**src/rtl/regdct_reader.sv**
```systemverilog
// regdct_reader: read-side sequencer that streams COUNT words from the DCT/log-power register file.
// Optional feature: define REGDCT_RD_SUM_EN to add the signed running-sum output `sum`.
module regdct_reader #(
  parameter int DATA_W = 16,
  parameter int ADDR_W = 5,
  parameter int CNT_W  = 6,
  parameter int SUM_W  = 24
) (
  input  logic              clk,
  input  logic              reset,
  input  logic              start,
  input  logic              abort,
  input  logic [ADDR_W-1:0] base_addr,
  input  logic [CNT_W-1:0]  count,
  output logic [ADDR_W-1:0] rf_addr,
  input  logic [DATA_W-1:0] rf_data,
  output logic [DATA_W-1:0] out_data,
  output logic              out_valid,
  input  logic              out_ready,
  output logic              out_last,
  output logic              busy,
  output logic              done
`ifdef REGDCT_RD_SUM_EN
  ,
  output logic signed [SUM_W-1:0] sum
`endif
);

  typedef enum logic [1:0] {S_IDLE, S_STREAM, S_DONE} state_t;

  localparam logic [CNT_W-1:0] MAX_CNT = CNT_W'(2**ADDR_W);

  state_t              r_state;
  logic [ADDR_W-1:0]   r_addr;
  logic [CNT_W-1:0]    r_cnt;
  logic [CNT_W-1:0]    r_idx;
  logic [DATA_W-1:0]   r_data;
  logic                r_valid;
  logic                r_last;
  logic                r_busy;
  logic                r_done;

  logic [CNT_W-1:0]    w_cnt;
  logic                w_start;
  logic                w_accept;
  logic                w_load;

  assign w_cnt    = (count > MAX_CNT) ? MAX_CNT : count;
  assign w_start  = (r_state == S_IDLE) && start && !abort;
  assign w_accept = r_valid && out_ready;
  // Refill the output register whenever it is empty or being drained this cycle.
  assign w_load   = (r_state == S_STREAM) && (!r_valid || out_ready) && (r_idx < r_cnt);

  assign rf_addr   = r_addr;
  assign out_data  = r_data;
  assign out_valid = r_valid;
  assign out_last  = r_last;
  assign busy      = r_busy;
  assign done      = r_done;

  always_ff @(posedge clk) begin
    if (reset) begin
      r_state <= S_IDLE;
      r_addr  <= '0;
      r_cnt   <= '0;
      r_idx   <= '0;
      r_data  <= '0;
      r_valid <= 1'b0;
      r_last  <= 1'b0;
      r_busy  <= 1'b0;
      r_done  <= 1'b0;
    end else begin
      case (r_state)
        S_IDLE: begin
          r_done <= 1'b0;
          if (w_start) begin
            r_addr <= base_addr;
            r_idx  <= '0;
            r_cnt  <= w_cnt;
            r_busy <= 1'b1;
            if (w_cnt == '0) begin
              r_state <= S_DONE;
              r_done  <= 1'b1;
            end else begin
              r_state <= S_STREAM;
            end
          end
        end
        S_STREAM: begin
          if (abort) begin
            r_state <= S_IDLE;
            r_valid <= 1'b0;
            r_last  <= 1'b0;
            r_busy  <= 1'b0;
          end else if (w_accept && r_last) begin
            r_state <= S_DONE;
            r_valid <= 1'b0;
            r_last  <= 1'b0;
            r_done  <= 1'b1;
          end else if (w_load) begin
            r_data  <= rf_data;
            r_valid <= 1'b1;
            r_last  <= ((r_idx + CNT_W'(1)) == r_cnt);
            r_idx   <= r_idx + CNT_W'(1);
            r_addr  <= r_addr + ADDR_W'(1);
          end
        end
        S_DONE: begin
          r_state <= S_IDLE;
          r_busy  <= 1'b0;
          r_done  <= 1'b0;
        end
        default: begin
          r_state <= S_IDLE;
          r_valid <= 1'b0;
          r_last  <= 1'b0;
          r_busy  <= 1'b0;
          r_done  <= 1'b0;
        end
      endcase
    end
  end

`ifdef REGDCT_RD_SUM_EN
  function automatic logic signed [SUM_W-1:0] sext_word(input logic [DATA_W-1:0] d);
    return {{(SUM_W-DATA_W){d[DATA_W-1]}}, d};
  endfunction

  logic signed [SUM_W-1:0] r_sum;
  assign sum = r_sum;

  // Wraps modulo 2^SUM_W; an aborted beat is not counted.
  always_ff @(posedge clk) begin
    if (reset) begin
      r_sum <= '0;
    end else if (w_start) begin
      r_sum <= '0;
    end else if ((r_state == S_STREAM) && !abort && w_accept) begin
      r_sum <= r_sum + sext_word(r_data);
    end
  end
`endif

endmodule

```
**config.mk**
```make
export PLATFORM = ihp-sg13g2
export DESIGN_NAME = regdct_reader
export DESIGN_NICKNAME = d
export VERILOG_FILES = /design/src/rtl/regdct_reader.sv
export SDC_FILE = /design/constraint.sdc
export NUM_CORES = 1
export LEC_CHECK = 0
export ABC_AREA = 1
export BUFFER_PORTS_ARGS = -buffer_cell sg13g2_buf_2
export CORE_MARGIN = 30
export CORE_UTILIZATION = 25
export DETAILED_ROUTE_END_ITERATION = 7
export PLACE_DENSITY_LB_ADDON = 0.08
export SETUP_SLACK_MARGIN = 0.02
export SLEW_MARGIN = 20
export SYNTH_ARGS = -nofsm -noshare
export SYNTH_HDL_FRONTEND = slang
export SYNTH_SLANG_ARGS = --single-unit
```
**constraint.sdc**
```tcl
create_clock -name clk -period 3.6 [get_ports clk]
set_input_delay 0.72 -clock clk [delete_from_list [all_inputs] [get_ports clk]]
set_output_delay 0.72 -clock clk [all_outputs]
set_load 0.005 [all_outputs]
```
==> results of run 1 <==
==> cell type report <==
type | count | share of cell area
Clock buffer | 9 | 0.0275
Tie cell | 39 | 0.0596
Multi-Input combinational cell | 177 | 0.335
Inverter | 36 | 0.0439
Sequential cell | 39 | 0.402
Timing Repair Buffer | 71 | 0.130
Clock inverter | 1 | 0.00115
==> cells in the mapped netlist (all sizes together) <==
library cell  count  share of area
nor2             40          0.078
nand3            17          0.040
a22oi             7          0.020
nand2b            5          0.012
a221oi            2         0.0076
buf              11          0.028
xor2              1         0.0038
inv              36          0.055
nor4              2         0.0085
nor2b             6          0.014
xnor2            11          0.042
a21oi            25          0.059
nand2            33          0.065
nor3              3         0.0071
dfrbpq           39           0.50
nand4             1         0.0028
and2              2         0.0047
tiehi             1         0.0019
o21ai            22          0.052
==> critical path, cell delays in order <==
cell	delay (ps)
sg13g2_buf_2	60
sg13g2_inv_1	30
sg13g2_a221oi_1	200
sg13g2_nand3_1	220
sg13g2_buf_1	180
sg13g2_buf_1	120
sg13g2_buf_1	150
sg13g2_o21ai_1	120
sg13g2_a21oi_1	50
==> stage by stage <==
stage	utilization	power [uW]	instances
final	0.318	899	372
after global routing	0.318	941	372
after CTS	0.318	916	372
after detailed placement	0.309	712	362
after global placement	0.309	713	362
after floorplan	-	678	302
==> power by group through the flow <==
stage / clock network (uW) / logic (uW) / registers, uW
CTS: 211 / 88.5 / 616
finish: 196 / 87.0 / 616
global route: 224 / 100 / 617
detailed placement: 0 / 88.1 / 624
floorplan: 0 / 56.9 / 621
global placement: 0 / 88.5 / 625
==> cells by family (layout without fill, tap and decap cells) <==
kind of cell / Yosys count / after routing / share of synthesized area
flip-flops: 39 / 39 / 0.500
other: 1 / 39 / 0.00190
AND/OR/NAND/NOR: 109 / 109 / 0.232
buffers and inverters: 47 / 117 / 0.0821
AO/OA/AOI/OAI: 56 / 56 / 0.139
XOR/XNOR: 12 / 12 / 0.0455
==> per-layer routing <==
layer / track usage / vias to the layer above
Metal2: 0.0860 / 778
Metal4: 0 / 0
Metal1: - / 1059
Metal5: 0 / -
Metal3: 0.0601 / 8
==> state kept, by name, summed over array words and instances, names as in the netlist <==
| signal | cells |
|---|---|
| out_data | 16 |
| rf_addr | 5 |
| r_idx | 6 |
| r_cnt | 6 |
| out_last | 1 |
| r_state | 2 |
| busy | 1 |
| out_valid | 1 |
| done | 1 |
==> how the worst max path moves through the flow <==
stage,endpoint,slack [ps]
2_1_floorplan,out_data[10],2130
3_3_place_gp,out_data[7],1620
3_5_place_dp,out_data[7],1600
4_1_cts,out_data[7],1860
5_1_grt,out_data[7],1710
6_report,out_data[3],1870
==> metrics.md, run 1 <==
| Metric | Value |
|---|---|
| Minimum clock period | approximately 1700 ps |
| Mapped Area | 3820 um2 |
| Combinational power share | 0.097 |
| Metal2 routed wirelength after detailed routing | about 4600 um |
| Critical path endpoint category | flop |
| Result of the run | complete, no violations |
| Average footprint of a synthesized cell | 14.5 um2 |
| CTS Root Cell | sg13g2_buf_4 |
| Die width | 184 um |
| Number of gates resized after CTS | 0 |
| Number of remaining DRC errors | 0 |
| Top-level port count | 57 |
| Die extent in y | 184 um |
| Worst setup skew after layout | between 2 and 2.5 ps |
| Setup repair after global routing missed its margin | no |
| Fin. Hold Viols | 0 |
| CTS HTree Levels | 3 |
| Worst max-slew margin expressed relative to the limit | 0.903 |
| Leak | 0.641 uW |
| Metal4 Wirelength | 34 um |
| Arrival time of data at the critical path endpoint | 1840 ps |
| Worst-case vdd ir drop | between 2 and 3 mV |
| Placeable core region | 14900 um2 |
| Total of warnings raised by yosys | 1 |
| DR top layer | Metal4 |
| Worst endpoint required time | 3710 ps |
| Reg-to-reg critical path startpoint | r_state[0] |
| Final Cell Area | between 4000 and 5000 um2 |
| Nets | just over 400 |
| Post-CTS setup-driven buffer insertion count | 0 |
| Setup slack on the worst flop-to-flop path | 2050 ps |
| Unique masters post-synth | 26 |
| TritonCTS sink count | 39 |
| Antenna fix cells | 0 |
| Initial standard-cell utilization of the core | 0.256 |
| Hold Path Depth | 2 |
| Most common cell after layout, fill and taps aside | sg13g2_buf_2 |
| Part of the total power dissipated in the clock network | 0.218 |
| PnR worst setup slack | 1870 ps |
| Total Die Area | 33700 um2 |
| Register area | about 1900 um2 |
| Overall routing resource usage | 0.0359 |
| Clock Tree Buf Depth | 2 |
| Clock network latency to the later pin of the worst-skew pair | roughly 230 ps |
| Pin count of the biggest net entering global routing | 9 |
| Switching fraction of total power | 0.181 |
| Launch point of the worst path | out_ready |
| Count of buffers inserted at the top-level ports | 56 |
| Most used cells in the layout excluding fill and tap cells | 56 x sg13g2_buf_2, 39 x sg13g2_dfrbpq_1, 39 x sg13g2_tiehi, 38 x sg13g2_nor2_1, 34 x sg13g2_inv_1 |
| Final wirelength | 8630 um |
| Via count of the first global-routing pass | 2012 |
| Top achievable clock speed | 577 MHz |
| Layout overhead on the synthesized area | 24.1% |
| First-pass GRT wire length | 13200 um |
| Pwr per Cell Area | roughly 190 nW/um2 |
| Tapcell count | 0 |
| Row Count | 32 |
| Cell Area, Placed | 4610 um2 |
| Setup TNS after final layout | 0 ps |
| Detail Route Metal3 WL | 4020 um |
| Cell internal pwr | 736 uW |
| Clock buffers created by TritonCTS | 9 |
| Number of fill cells in the layout | 1055 |
| Worst hold-check path type | flop to flop |
| Total count of max-transition violations in the final report | 0 |
| WS Path Type | primary input to flop |
| CTS tree | done |
| Number of hold buffers added after CTS | 0 |
| Setup Viol. Count Final | 0 |
| Startpoint kind of the worst setup timing path | primary input |
| Detail-routed via count per cell | 4.96 |
| Fraction of layout cells with a size suffix above 1 | 0.196 |
| Sequential share of the synthesized area | 0.500 |
| Post-DR wirelength/cell | 23.2 um |
| Clock slew at reported path FFs | ~40 ps |
| R2r worst-path depth | 10 |
| Least-Margin Pin Slew | about 240 ps |
| FF+latch count, synth | 39 |
| Combined area of the multi-input logic cells | 1590 um2 |
| Final period util | 0.482 |
| Cells after Synth | 264 |
| Antenna viol nets, final | 0 |
| Number of antenna violations at the first check in global routing | 0 |
| Critical path peak fanout | 8 |
| Weighted congestion at the end of routability-driven global placement | 0.515 |
| Placement Setup Slack | 1600 ps |
| Detailed-routing iteration count for the pre-antenna-repair pass | 4 |
| Drt initial violations | 41 |
| Max-fanout violation count | 0 |
| Reg-to-reg critical path endpoint | out_data[3] |
| Beginning of the worst hold path | out_data[15] |
| Final Hold Slack | 288 ps |
| Sink of the worst hold path | out_data[15] |
| Total number of vias | 1845 |
| Max-cap check violation count | 0 |
| Leftover overflow at the end of global routing | 0 |
| Detail Placement HPWL | 7150 um |
| Relative contribution of sequential cells to total power | 0.685 |
| Switching power | 163 uW |
(Power assumes the default switching activity.)
==> inputs of run 2 (changes only) <==
- clock period: 3.6 -> 1.6 ns (I/O delays scaled with it)
==> run 2 against run 1 <==
  * Power is 130% higher
  * Clock skew is 4.7 ps higher
  * Critical path depth is 2 higher
  * First-iteration DRC count is 2.4% higher
  * Non-clock buffer count is 3 higher
  * Critical path type is now flop to flop
  * Hold slack worse by 40 ps
  * Critical endpoint is now r_idx[0]
  * Die area stayed put
  * Register-to-register slack worse by 1800 ps
==> metrics.md, run 2 (synthesis gave the netlist of run 1 again) <==
| Metric | Value |
|---|---|
| Worst hold-check path type | primary input to flop (was flop to flop) |
| Crit-path slowest cell | sg13g2_dfrbpq_1 (was sg13g2_nand3_1) |
| Total number of vias | 1876 (was 1845) |
| Startpoint kind of the worst setup timing path | flop (was primary input) |
| Setup repair after global routing missed its margin | no (unchanged) |
| Most common cell after layout, fill and taps aside | sg13g2_buf_2 (unchanged) |
| Placeable core region | 14900 um2 (unchanged) |
| Number of flip-flops in the largest register | 16 (unchanged) |
| R2r worst-path depth | 11 (was 10) |
| Drt initial violations | 42 (was 41) |
| Number of fill cells in the layout | 1046 (was 1055) |
| Final wirelength | 8610 um (was 8630 um) |
| Total Die Area | 33700 um2 (unchanged) |
| Combined area of the multi-input logic cells | 1590 um2 (unchanged) |
| CTS HTree Levels | 3 (unchanged) |
| Setup TNS after final layout | 0 ps (unchanged) |
| Leak | 0.641 uW (about the same) |
| Fin. Hold Viols | 0 (unchanged) |
| Number of antenna violations at the first check in global routing | 0 (unchanged) |
| Tapcell count | 0 (unchanged) |
| Fraction of layout cells with a size suffix above 1 | 0.200 (was 0.196) |
| Critical path endpoint category | flop (unchanged) |
| Number of gates resized after CTS | 0 (unchanged) |
| Max-cap check violation count | 0 (unchanged) |
| Minimum clock period | 1380 ps |
| Detail Placement HPWL | 7090 um (was 7150 um) |
| Sink of the worst hold path | out_valid (was out_data[15]) |
| Detail-routed via count per cell | 5.00 (was 4.96) |
| Row Count | 32 (unchanged) |
| Initial standard-cell utilization of the core | 0.256 (unchanged) |
| Worst max-slew margin expressed relative to the limit | 0.911 (was 0.903) |
| TritonCTS sink count | 39 (unchanged) |
| Max-fanout violation count | 0 (unchanged) |
| Clock network latency to the later pin of the worst-skew pair | 230 ps (about the same) |
| Final period util | 0.861 |
| CTS tree | done (unchanged) |
| Weighted congestion at the end of routability-driven global placement | 0.514 (was 0.515) |
| Via count of the first global-routing pass | 1997 (was 2012) |
| Pin count of the biggest net entering global routing | 9 (unchanged) |
| Number of remaining DRC errors | 0 (unchanged) |
| Clock slew at reported path FFs | 50 ps (was 40 ps) |
| Number of hold buffers added after CTS | 0 (unchanged) |
| First-pass GRT wire length | 13200 um (unchanged) |
| Post-CTS setup-driven buffer insertion count | 0 (unchanged) |
| List of cells traversed by the critical path | inv_2, nor2_2, inv_4, a221oi_1, nand3_1, nand2_2, nand2_2, inv_4, buf_1, nor2_1, nor2_1 (was buf_2, inv_1, a221oi_1, nand3_1, buf_1, buf_1, buf_1, o21ai_1, a21oi_1) |
| CTS Root Cell | sg13g2_buf_4 (unchanged) |
| Antenna viol nets, final | 0 (unchanged) |
| Nets | 408 (was 405) |
| Pwr per Cell Area | 424 nW/um2 (was 189 nW/um2) |
| PnR worst setup slack | 223 ps (was 1870 ps) |
| Post-DR wirelength/cell | 23.0 um (was 23.2 um) |
| Top achievable clock speed | 726 MHz |
| Critical path peak fanout | 7 (was 8) |
| Total count of max-transition violations in the final report | 0 (unchanged) |
| Least-Margin Pin Slew | 222 ps (was 244 ps) |
| Reg-to-reg critical path startpoint | r_state[0] (unchanged) |
| Die width | 184 um (unchanged) |
| Clock buffers created by TritonCTS | 9 (unchanged) |
| Clock Tree Buf Depth | 2 (unchanged) |
| WS Path Type | flop to flop (was primary input to flop) |
| Placement Setup Slack | 206 ps (was 1600 ps) |
| Beginning of the worst hold path | reset (was out_data[15]) |
| Most used cells in the layout excluding fill and tap cells | 58 x sg13g2_buf_2, 39 x sg13g2_dfrbpq_1, 39 x sg13g2_tiehi, 38 x sg13g2_nor2_1, 34 x sg13g2_inv_1 (was 56 x sg13g2_buf_2, 39 x sg13g2_dfrbpq_1, 39 x sg13g2_tiehi, 38 x sg13g2_nor2_1, 34 x sg13g2_inv_1) |
| Register area | 1910 um2 (unchanged) |
| Top-level port count | 57 (unchanged) |
| Antenna fix cells | 0 (unchanged) |
| Count of buffers inserted at the top-level ports | 56 (unchanged) |
| Worst setup skew after layout | 7.13 ps (was 2.44 ps) |
| Worst endpoint required time | 1710 ps (was 3710 ps) |
| Hold Path Depth | 2 (unchanged) |
| Arrival time of data at the critical path endpoint | 1490 ps (was 1840 ps) |
| Leftover overflow at the end of global routing | 0 (unchanged) |
| Critical path's largest stage delay | 200 ps (was 220 ps) |
| Layout overhead on the synthesized area | 24.8% (was 24.1%) |
| Detailed-routing iteration count for the pre-antenna-repair pass | 4 (unchanged) |
| Die extent in y | 184 um (unchanged) |
| Result of the run | complete, no violations (unchanged) |
| Setup Viol. Count Final | 0 (unchanged) |
| Setup slack on the worst flop-to-flop path | 220 ps (was 2050 ps) |
| Worst-case vdd ir drop | 4.28 mV (was 2.88 mV) |
| Overall routing resource usage | 0.0360 (was 0.0359) |
| Reg-to-reg critical path endpoint | r_idx[0] (was out_data[3]) |
## run 2: cell count changes in the layout (fill, tap and decap cells not counted)
cell	change
sg13g2_buf_1	+1
sg13g2_buf_2	+2
## run 2: power by group
group | internal (uW) | switching (uW)
registers | 1360 | 24.1
clock network | 208 | 233
logic | 86.8 | 109
## run 2: metrics by stage
stage          instance area [um2]  power (uW)  std cells  utilization  hold slack, ps
2_1_floorplan                 4100        1520        302            -             273
3_5_place_dp                  4640        1600        365        0.311             279
5_1_grt                       4770        2130        375        0.320             231
3_3_place_gp                  4640        1600        365        0.311             275
4_1_cts                       4770        2050        375        0.320             234
6_report                      4770        2020        375        0.320             248
## run 2: layer usage
metal   routed length [um]  global-route usage  vias to the layer above
Metal1                   -                   -                     1061
Metal2                4680              0.0866                      789
Metal3                3900              0.0600                       20
Metal4                  22                   0                        6
Metal5                  20                   0                        -
## run 2: worst max-delay path: cells and delay by family (launching register included)
| kind | cells | cell delay, ps |
|---|---|---|
| buffers and inverters | 4 | 300 |
| AND/OR/NAND/NOR | 6 | 600 |
| AO/OA/AOI/OAI | 1 | 150 |
| flip-flops | 1 | 200 |
## run 2: worst max path at each step
stage                     startpoint       end  slack, ps  cells after the start
after global routing        r_idx[0]  out_last         30                      8
after CTS                 r_state[0]  r_idx[0]        200                     11
after floorplan             r_idx[0]  out_last        460                      8
after global placement     out_ready  r_idx[0]        230                     10
after detailed placement   out_ready  r_idx[0]        210                     10
final                     r_state[0]  r_idx[0]        220                     11
## run 2: area by class of cell
class                   instances  share of cell area
multi-input cells             177               0.334
repair buffers                 74               0.135
clock buffers                   9              0.0274
flip-flops and latches         39               0.400
clock inverters                 1             0.00114
tie cells                      39              0.0593
inverters                      36              0.0437
==> inputs of run 3 (changes only) <==
- clock period: 1.6 -> 1.2 ns (I/O delays scaled with it)
==> run 3 against run 2 <==
  * Flip-flop and latch count unchanged
  * Hold slack worse by 96 ps
  * Critical path depth unchanged
  * Design area up 12%
==> metrics.md, run 3 (synthesis gave the netlist of run 1 again) <==
| Metric | Value |
|---|---|
| Result of the run | complete, no violations (unchanged) |
| WS Path Type | flop to flop (unchanged) |
| Reg-to-reg critical path startpoint | r_state[0] (unchanged) |
| Part of the total power dissipated in the clock network | 0.215 (was 0.218) |
| Die extent in y | 184 um (unchanged) |
| Number of flip-flops in the largest register | 16 (unchanged) |
| Final wirelength | 9000 um (was 8610 um) |
| Placeable core region | 14900 um2 (unchanged) |
| Detail-routed via count per cell | 4.80 (was 5.00) |
| Post-DR wirelength/cell | 21.9 um (was 23.0 um) |
| Launch point of the worst path | r_state[0] (unchanged) |
| Total power consumption of the routed design | 2770 uW (was 2020 uW) |
| Worst hold-check path type | primary input to flop (unchanged) |
| Worst endpoint required time | 1310 ps (was 1710 ps) |
| Pwr per Cell Area | 521 nW/um2 (was 424 nW/um2) |
| Most common cell after layout, fill and taps aside | sg13g2_buf_2 (unchanged) |
| Max-cap check violation count | 0 (unchanged) |
| Detail Placement HPWL | 7310 um (was 7090 um) |
| Minimum clock period | 1160 ps (was 1380 ps) |
| Initial standard-cell utilization of the core | 0.256 (unchanged) |
| Setup Viol. Count Final | 0 (unchanged) |
| Buf+Inv Stages, Crit Path | 3 (was 4) |
| Critical path's largest stage delay | 190 ps (was 200 ps) |
| Final Cell Area | 5320 um2 (was 4770 um2) |
| Library cell appearing most often on the critical path | sg13g2_nand2_2 |
| Arrival time of data at the critical path endpoint | 1280 ps (was 1490 ps) |
| Leak | 0.616 uW (was 0.641 uW) |
| Critical path endpoint category | flop (unchanged) |
| Combinational power share | 0.120 (was 0.097) |
| Crit-path slowest cell | sg13g2_dfrbpq_1 (unchanged) |
| Beginning of the worst hold path | reset (unchanged) |
| Clock buffers created by TritonCTS | 9 (unchanged) |
| Nets | 443 (was 408) |
| Number of remaining DRC errors | 0 (unchanged) |
| Final period util | 0.970 (was 0.861) |
| Top achievable clock speed | 859 MHz (was 726 MHz) |
| Drt initial violations | 52 (was 42) |
| Worst setup skew after layout | 7.51 ps (was 7.13 ps) |
| First-pass GRT wire length | 13600 um (was 13200 um) |
| Most used cells in the layout excluding fill and tap cells | 60 x sg13g2_buf_2, 42 x sg13g2_buf_1, 39 x sg13g2_tiehi, 34 x sg13g2_dfrbpq_1, 30 x sg13g2_inv_1 (was 58 x sg13g2_buf_2, 39 x sg13g2_dfrbpq_1, 39 x sg13g2_tiehi, 38 x sg13g2_nor2_1, 34 x sg13g2_inv_1) |
| Row Count | 32 (unchanged) |
| CTS HTree Levels | 3 (unchanged) |
| Switching fraction of total power | 0.187 (was 0.181) |
| CTS Root Cell | sg13g2_buf_4 (unchanged) |
| Number of hold buffers added after CTS | 0 (unchanged) |
| Max-fanout violation count | 0 (unchanged) |
| Setup repair after global routing missed its margin | yes (was no) |
| Top-level port count | 57 (unchanged) |
| Pin count of the biggest net entering global routing | 9 (unchanged) |
| Startpoint kind of the worst setup timing path | flop (unchanged) |
| Tapcell count | 0 (unchanged) |
| Cell Area, Placed | 4920 um2 (was 4640 um2) |
| Number of antenna violations at the first check in global routing | 0 (unchanged) |
| Critical path peak fanout | 4 (was 7) |
| Weighted congestion at the end of routability-driven global placement | 0.516 (was 0.514) |
| Total Die Area | 33700 um2 (unchanged) |
| Total count of max-transition violations in the final report | 0 (unchanged) |
| Clock network latency to the later pin of the worst-skew pair | 240 ps (was 230 ps) |
| Clock slew at reported path FFs | 40 ps (was 50 ps) |
| Cell internal pwr | 2250 uW (was 1660 uW) |
| Worst max-slew margin expressed relative to the limit | 0.910 (was 0.911) |
| Total number of vias | 1966 (was 1876) |
| Via count of the first global-routing pass | 2149 (was 1997) |
| Fraction of layout cells with a size suffix above 1 | 0.290 (was 0.200) |
| TritonCTS sink count | 39 (unchanged) |
| Number of fill cells in the layout | 1024 (was 1046) |
| Leftover overflow at the end of global routing | 0 (unchanged) |
| Antenna viol nets, final | 0 (unchanged) |
| Final Hold Slack | 152 ps (was 248 ps) |
| Least-Margin Pin Slew | 226 ps (was 222 ps) |
| Kind of cell with the highest combined delay on the critical path | simple AND/OR/NAND/NOR gates (unchanged) |
| Worst-case vdd ir drop | 7.92 mV (was 4.28 mV) |
| Overall routing resource usage | 0.0372 (was 0.0360) |
| Switching power | 518 uW (was 367 uW) |
| CTS tree | done (unchanged) |
| Layout overhead on the synthesized area | 39.2% (was 24.8%) |
| Detailed-routing iteration count for the pre-antenna-repair pass | 4 (unchanged) |
| Die width | 184 um (unchanged) |
| Relative contribution of sequential cells to total power | 0.666 (was 0.685) |
| Antenna fix cells | 0 (unchanged) |
| Fin. Hold Viols | 0 (unchanged) |
| Clock Tree Buf Depth | 2 (unchanged) |
| List of cells traversed by the critical path | inv_2, nor2_2, inv_4, a221oi_1, nand3_1, nand2_2, nand2_2, buf_2, nand2_2, nand2_2, nor2b_1 (was inv_2, nor2_2, inv_4, a221oi_1, nand3_1, nand2_2, nand2_2, inv_4, buf_1, nor2_1, nor2_1) |
| Count of buffers inserted at the top-level ports | 56 (unchanged) |
==> run 3: cell types whose count changed in the layout (fill, tap and decap cells not counted), moves of 5 or more <==
cell	before	now
sg13g2_buf_1	16	42
sg13g2_dfrbpq_1	39	34
sg13g2_dfrbpq_2	0	5
sg13g2_nand2_1	31	18
sg13g2_nand2_2	2	15
sg13g2_nor2_1	38	27
sg13g2_nor2_2	2	13
==> run 3: path summary, 6_finish.rpt <==
path                                     to  slack, ps  cells past startpoint
worst min-delay path              out_valid        150                      2
worst min register to register  out_data[8]        290                      2
worst max register to register   rf_addr[1]         40                     11
worst max-delay path             rf_addr[1]         40                     11
==> run 3: layout make-up <==
cell class,count,area (um2),share of cell area
Clock inverter,1,5.44,0.00102
Clock buffer,9,131,0.0245
Timing Repair Buffer,109,1080,0.203
Inverter,36,216,0.0406
Multi-Input combinational cell,177,1690,0.317
Tie cell,39,283,0.0532
Sequential cell,39,1920,0.361
==> run 3: layer usage <==
metal	part of all wire	up-vias	routed length, um	global-route usage
Metal1	-	1139	-	-
Metal2	0.54	821	4870	0.0871
Metal3	0.46	6	4120	0.0637
Metal4	0.0017	0	15	0
Metal5	0	-	0	0
==> run 3: what timing repair did <==
| item | 4_1_cts | 5_1_grt |
|---|---|---|
| gates resized for setup | 9 | 33 |
| cloned | 0 | 0 |
| endpoints found under the setup margin | 9 | 29 |
| pin swaps | 5 | 18 |
| setup buffers | 5 | 4 |
==> run 3: power groups by stage <==
stage / clock [uW] / combinational, uW / sequential [uW]
after floorplan: 0 / 171 / 1860
after global placement: 0 / 303 / 1860
after detailed placement: 0 / 301 / 1860
after CTS: 631 / 311 / 1840
after global routing: 691 / 374 / 1850
final: 595 / 332 / 1850
==> run 3: metrics by stage <==
step | TNS (ps) | utilization | setup WS (ps) | std cells
after floorplan | 0 | - | 61.4 | 302
after global placement | -54.8 | 0.330 | -54.8 | 391
after detailed placement | -60.5 | 0.330 | -60.5 | 391
after CTS | 0 | 0.343 | 16.1 | 406
after global routing | -1190 | 0.357 | -79.5 | 410
final | 0 | 0.357 | 35.9 | 410
==> run 3: worst register-to-register path: stages, from the launching register on <==
cell and delay, ps:
sg13g2_dfrbpq_1 190, sg13g2_inv_2 40, sg13g2_nor2_2 110, sg13g2_inv_4 40
sg13g2_a221oi_1 140, sg13g2_nand3_1 150, sg13g2_nand2_2 70, sg13g2_nand2_2 80
sg13g2_buf_2 100, sg13g2_nand2_2 30, sg13g2_nand2_2 40, sg13g2_nor2b_1 50
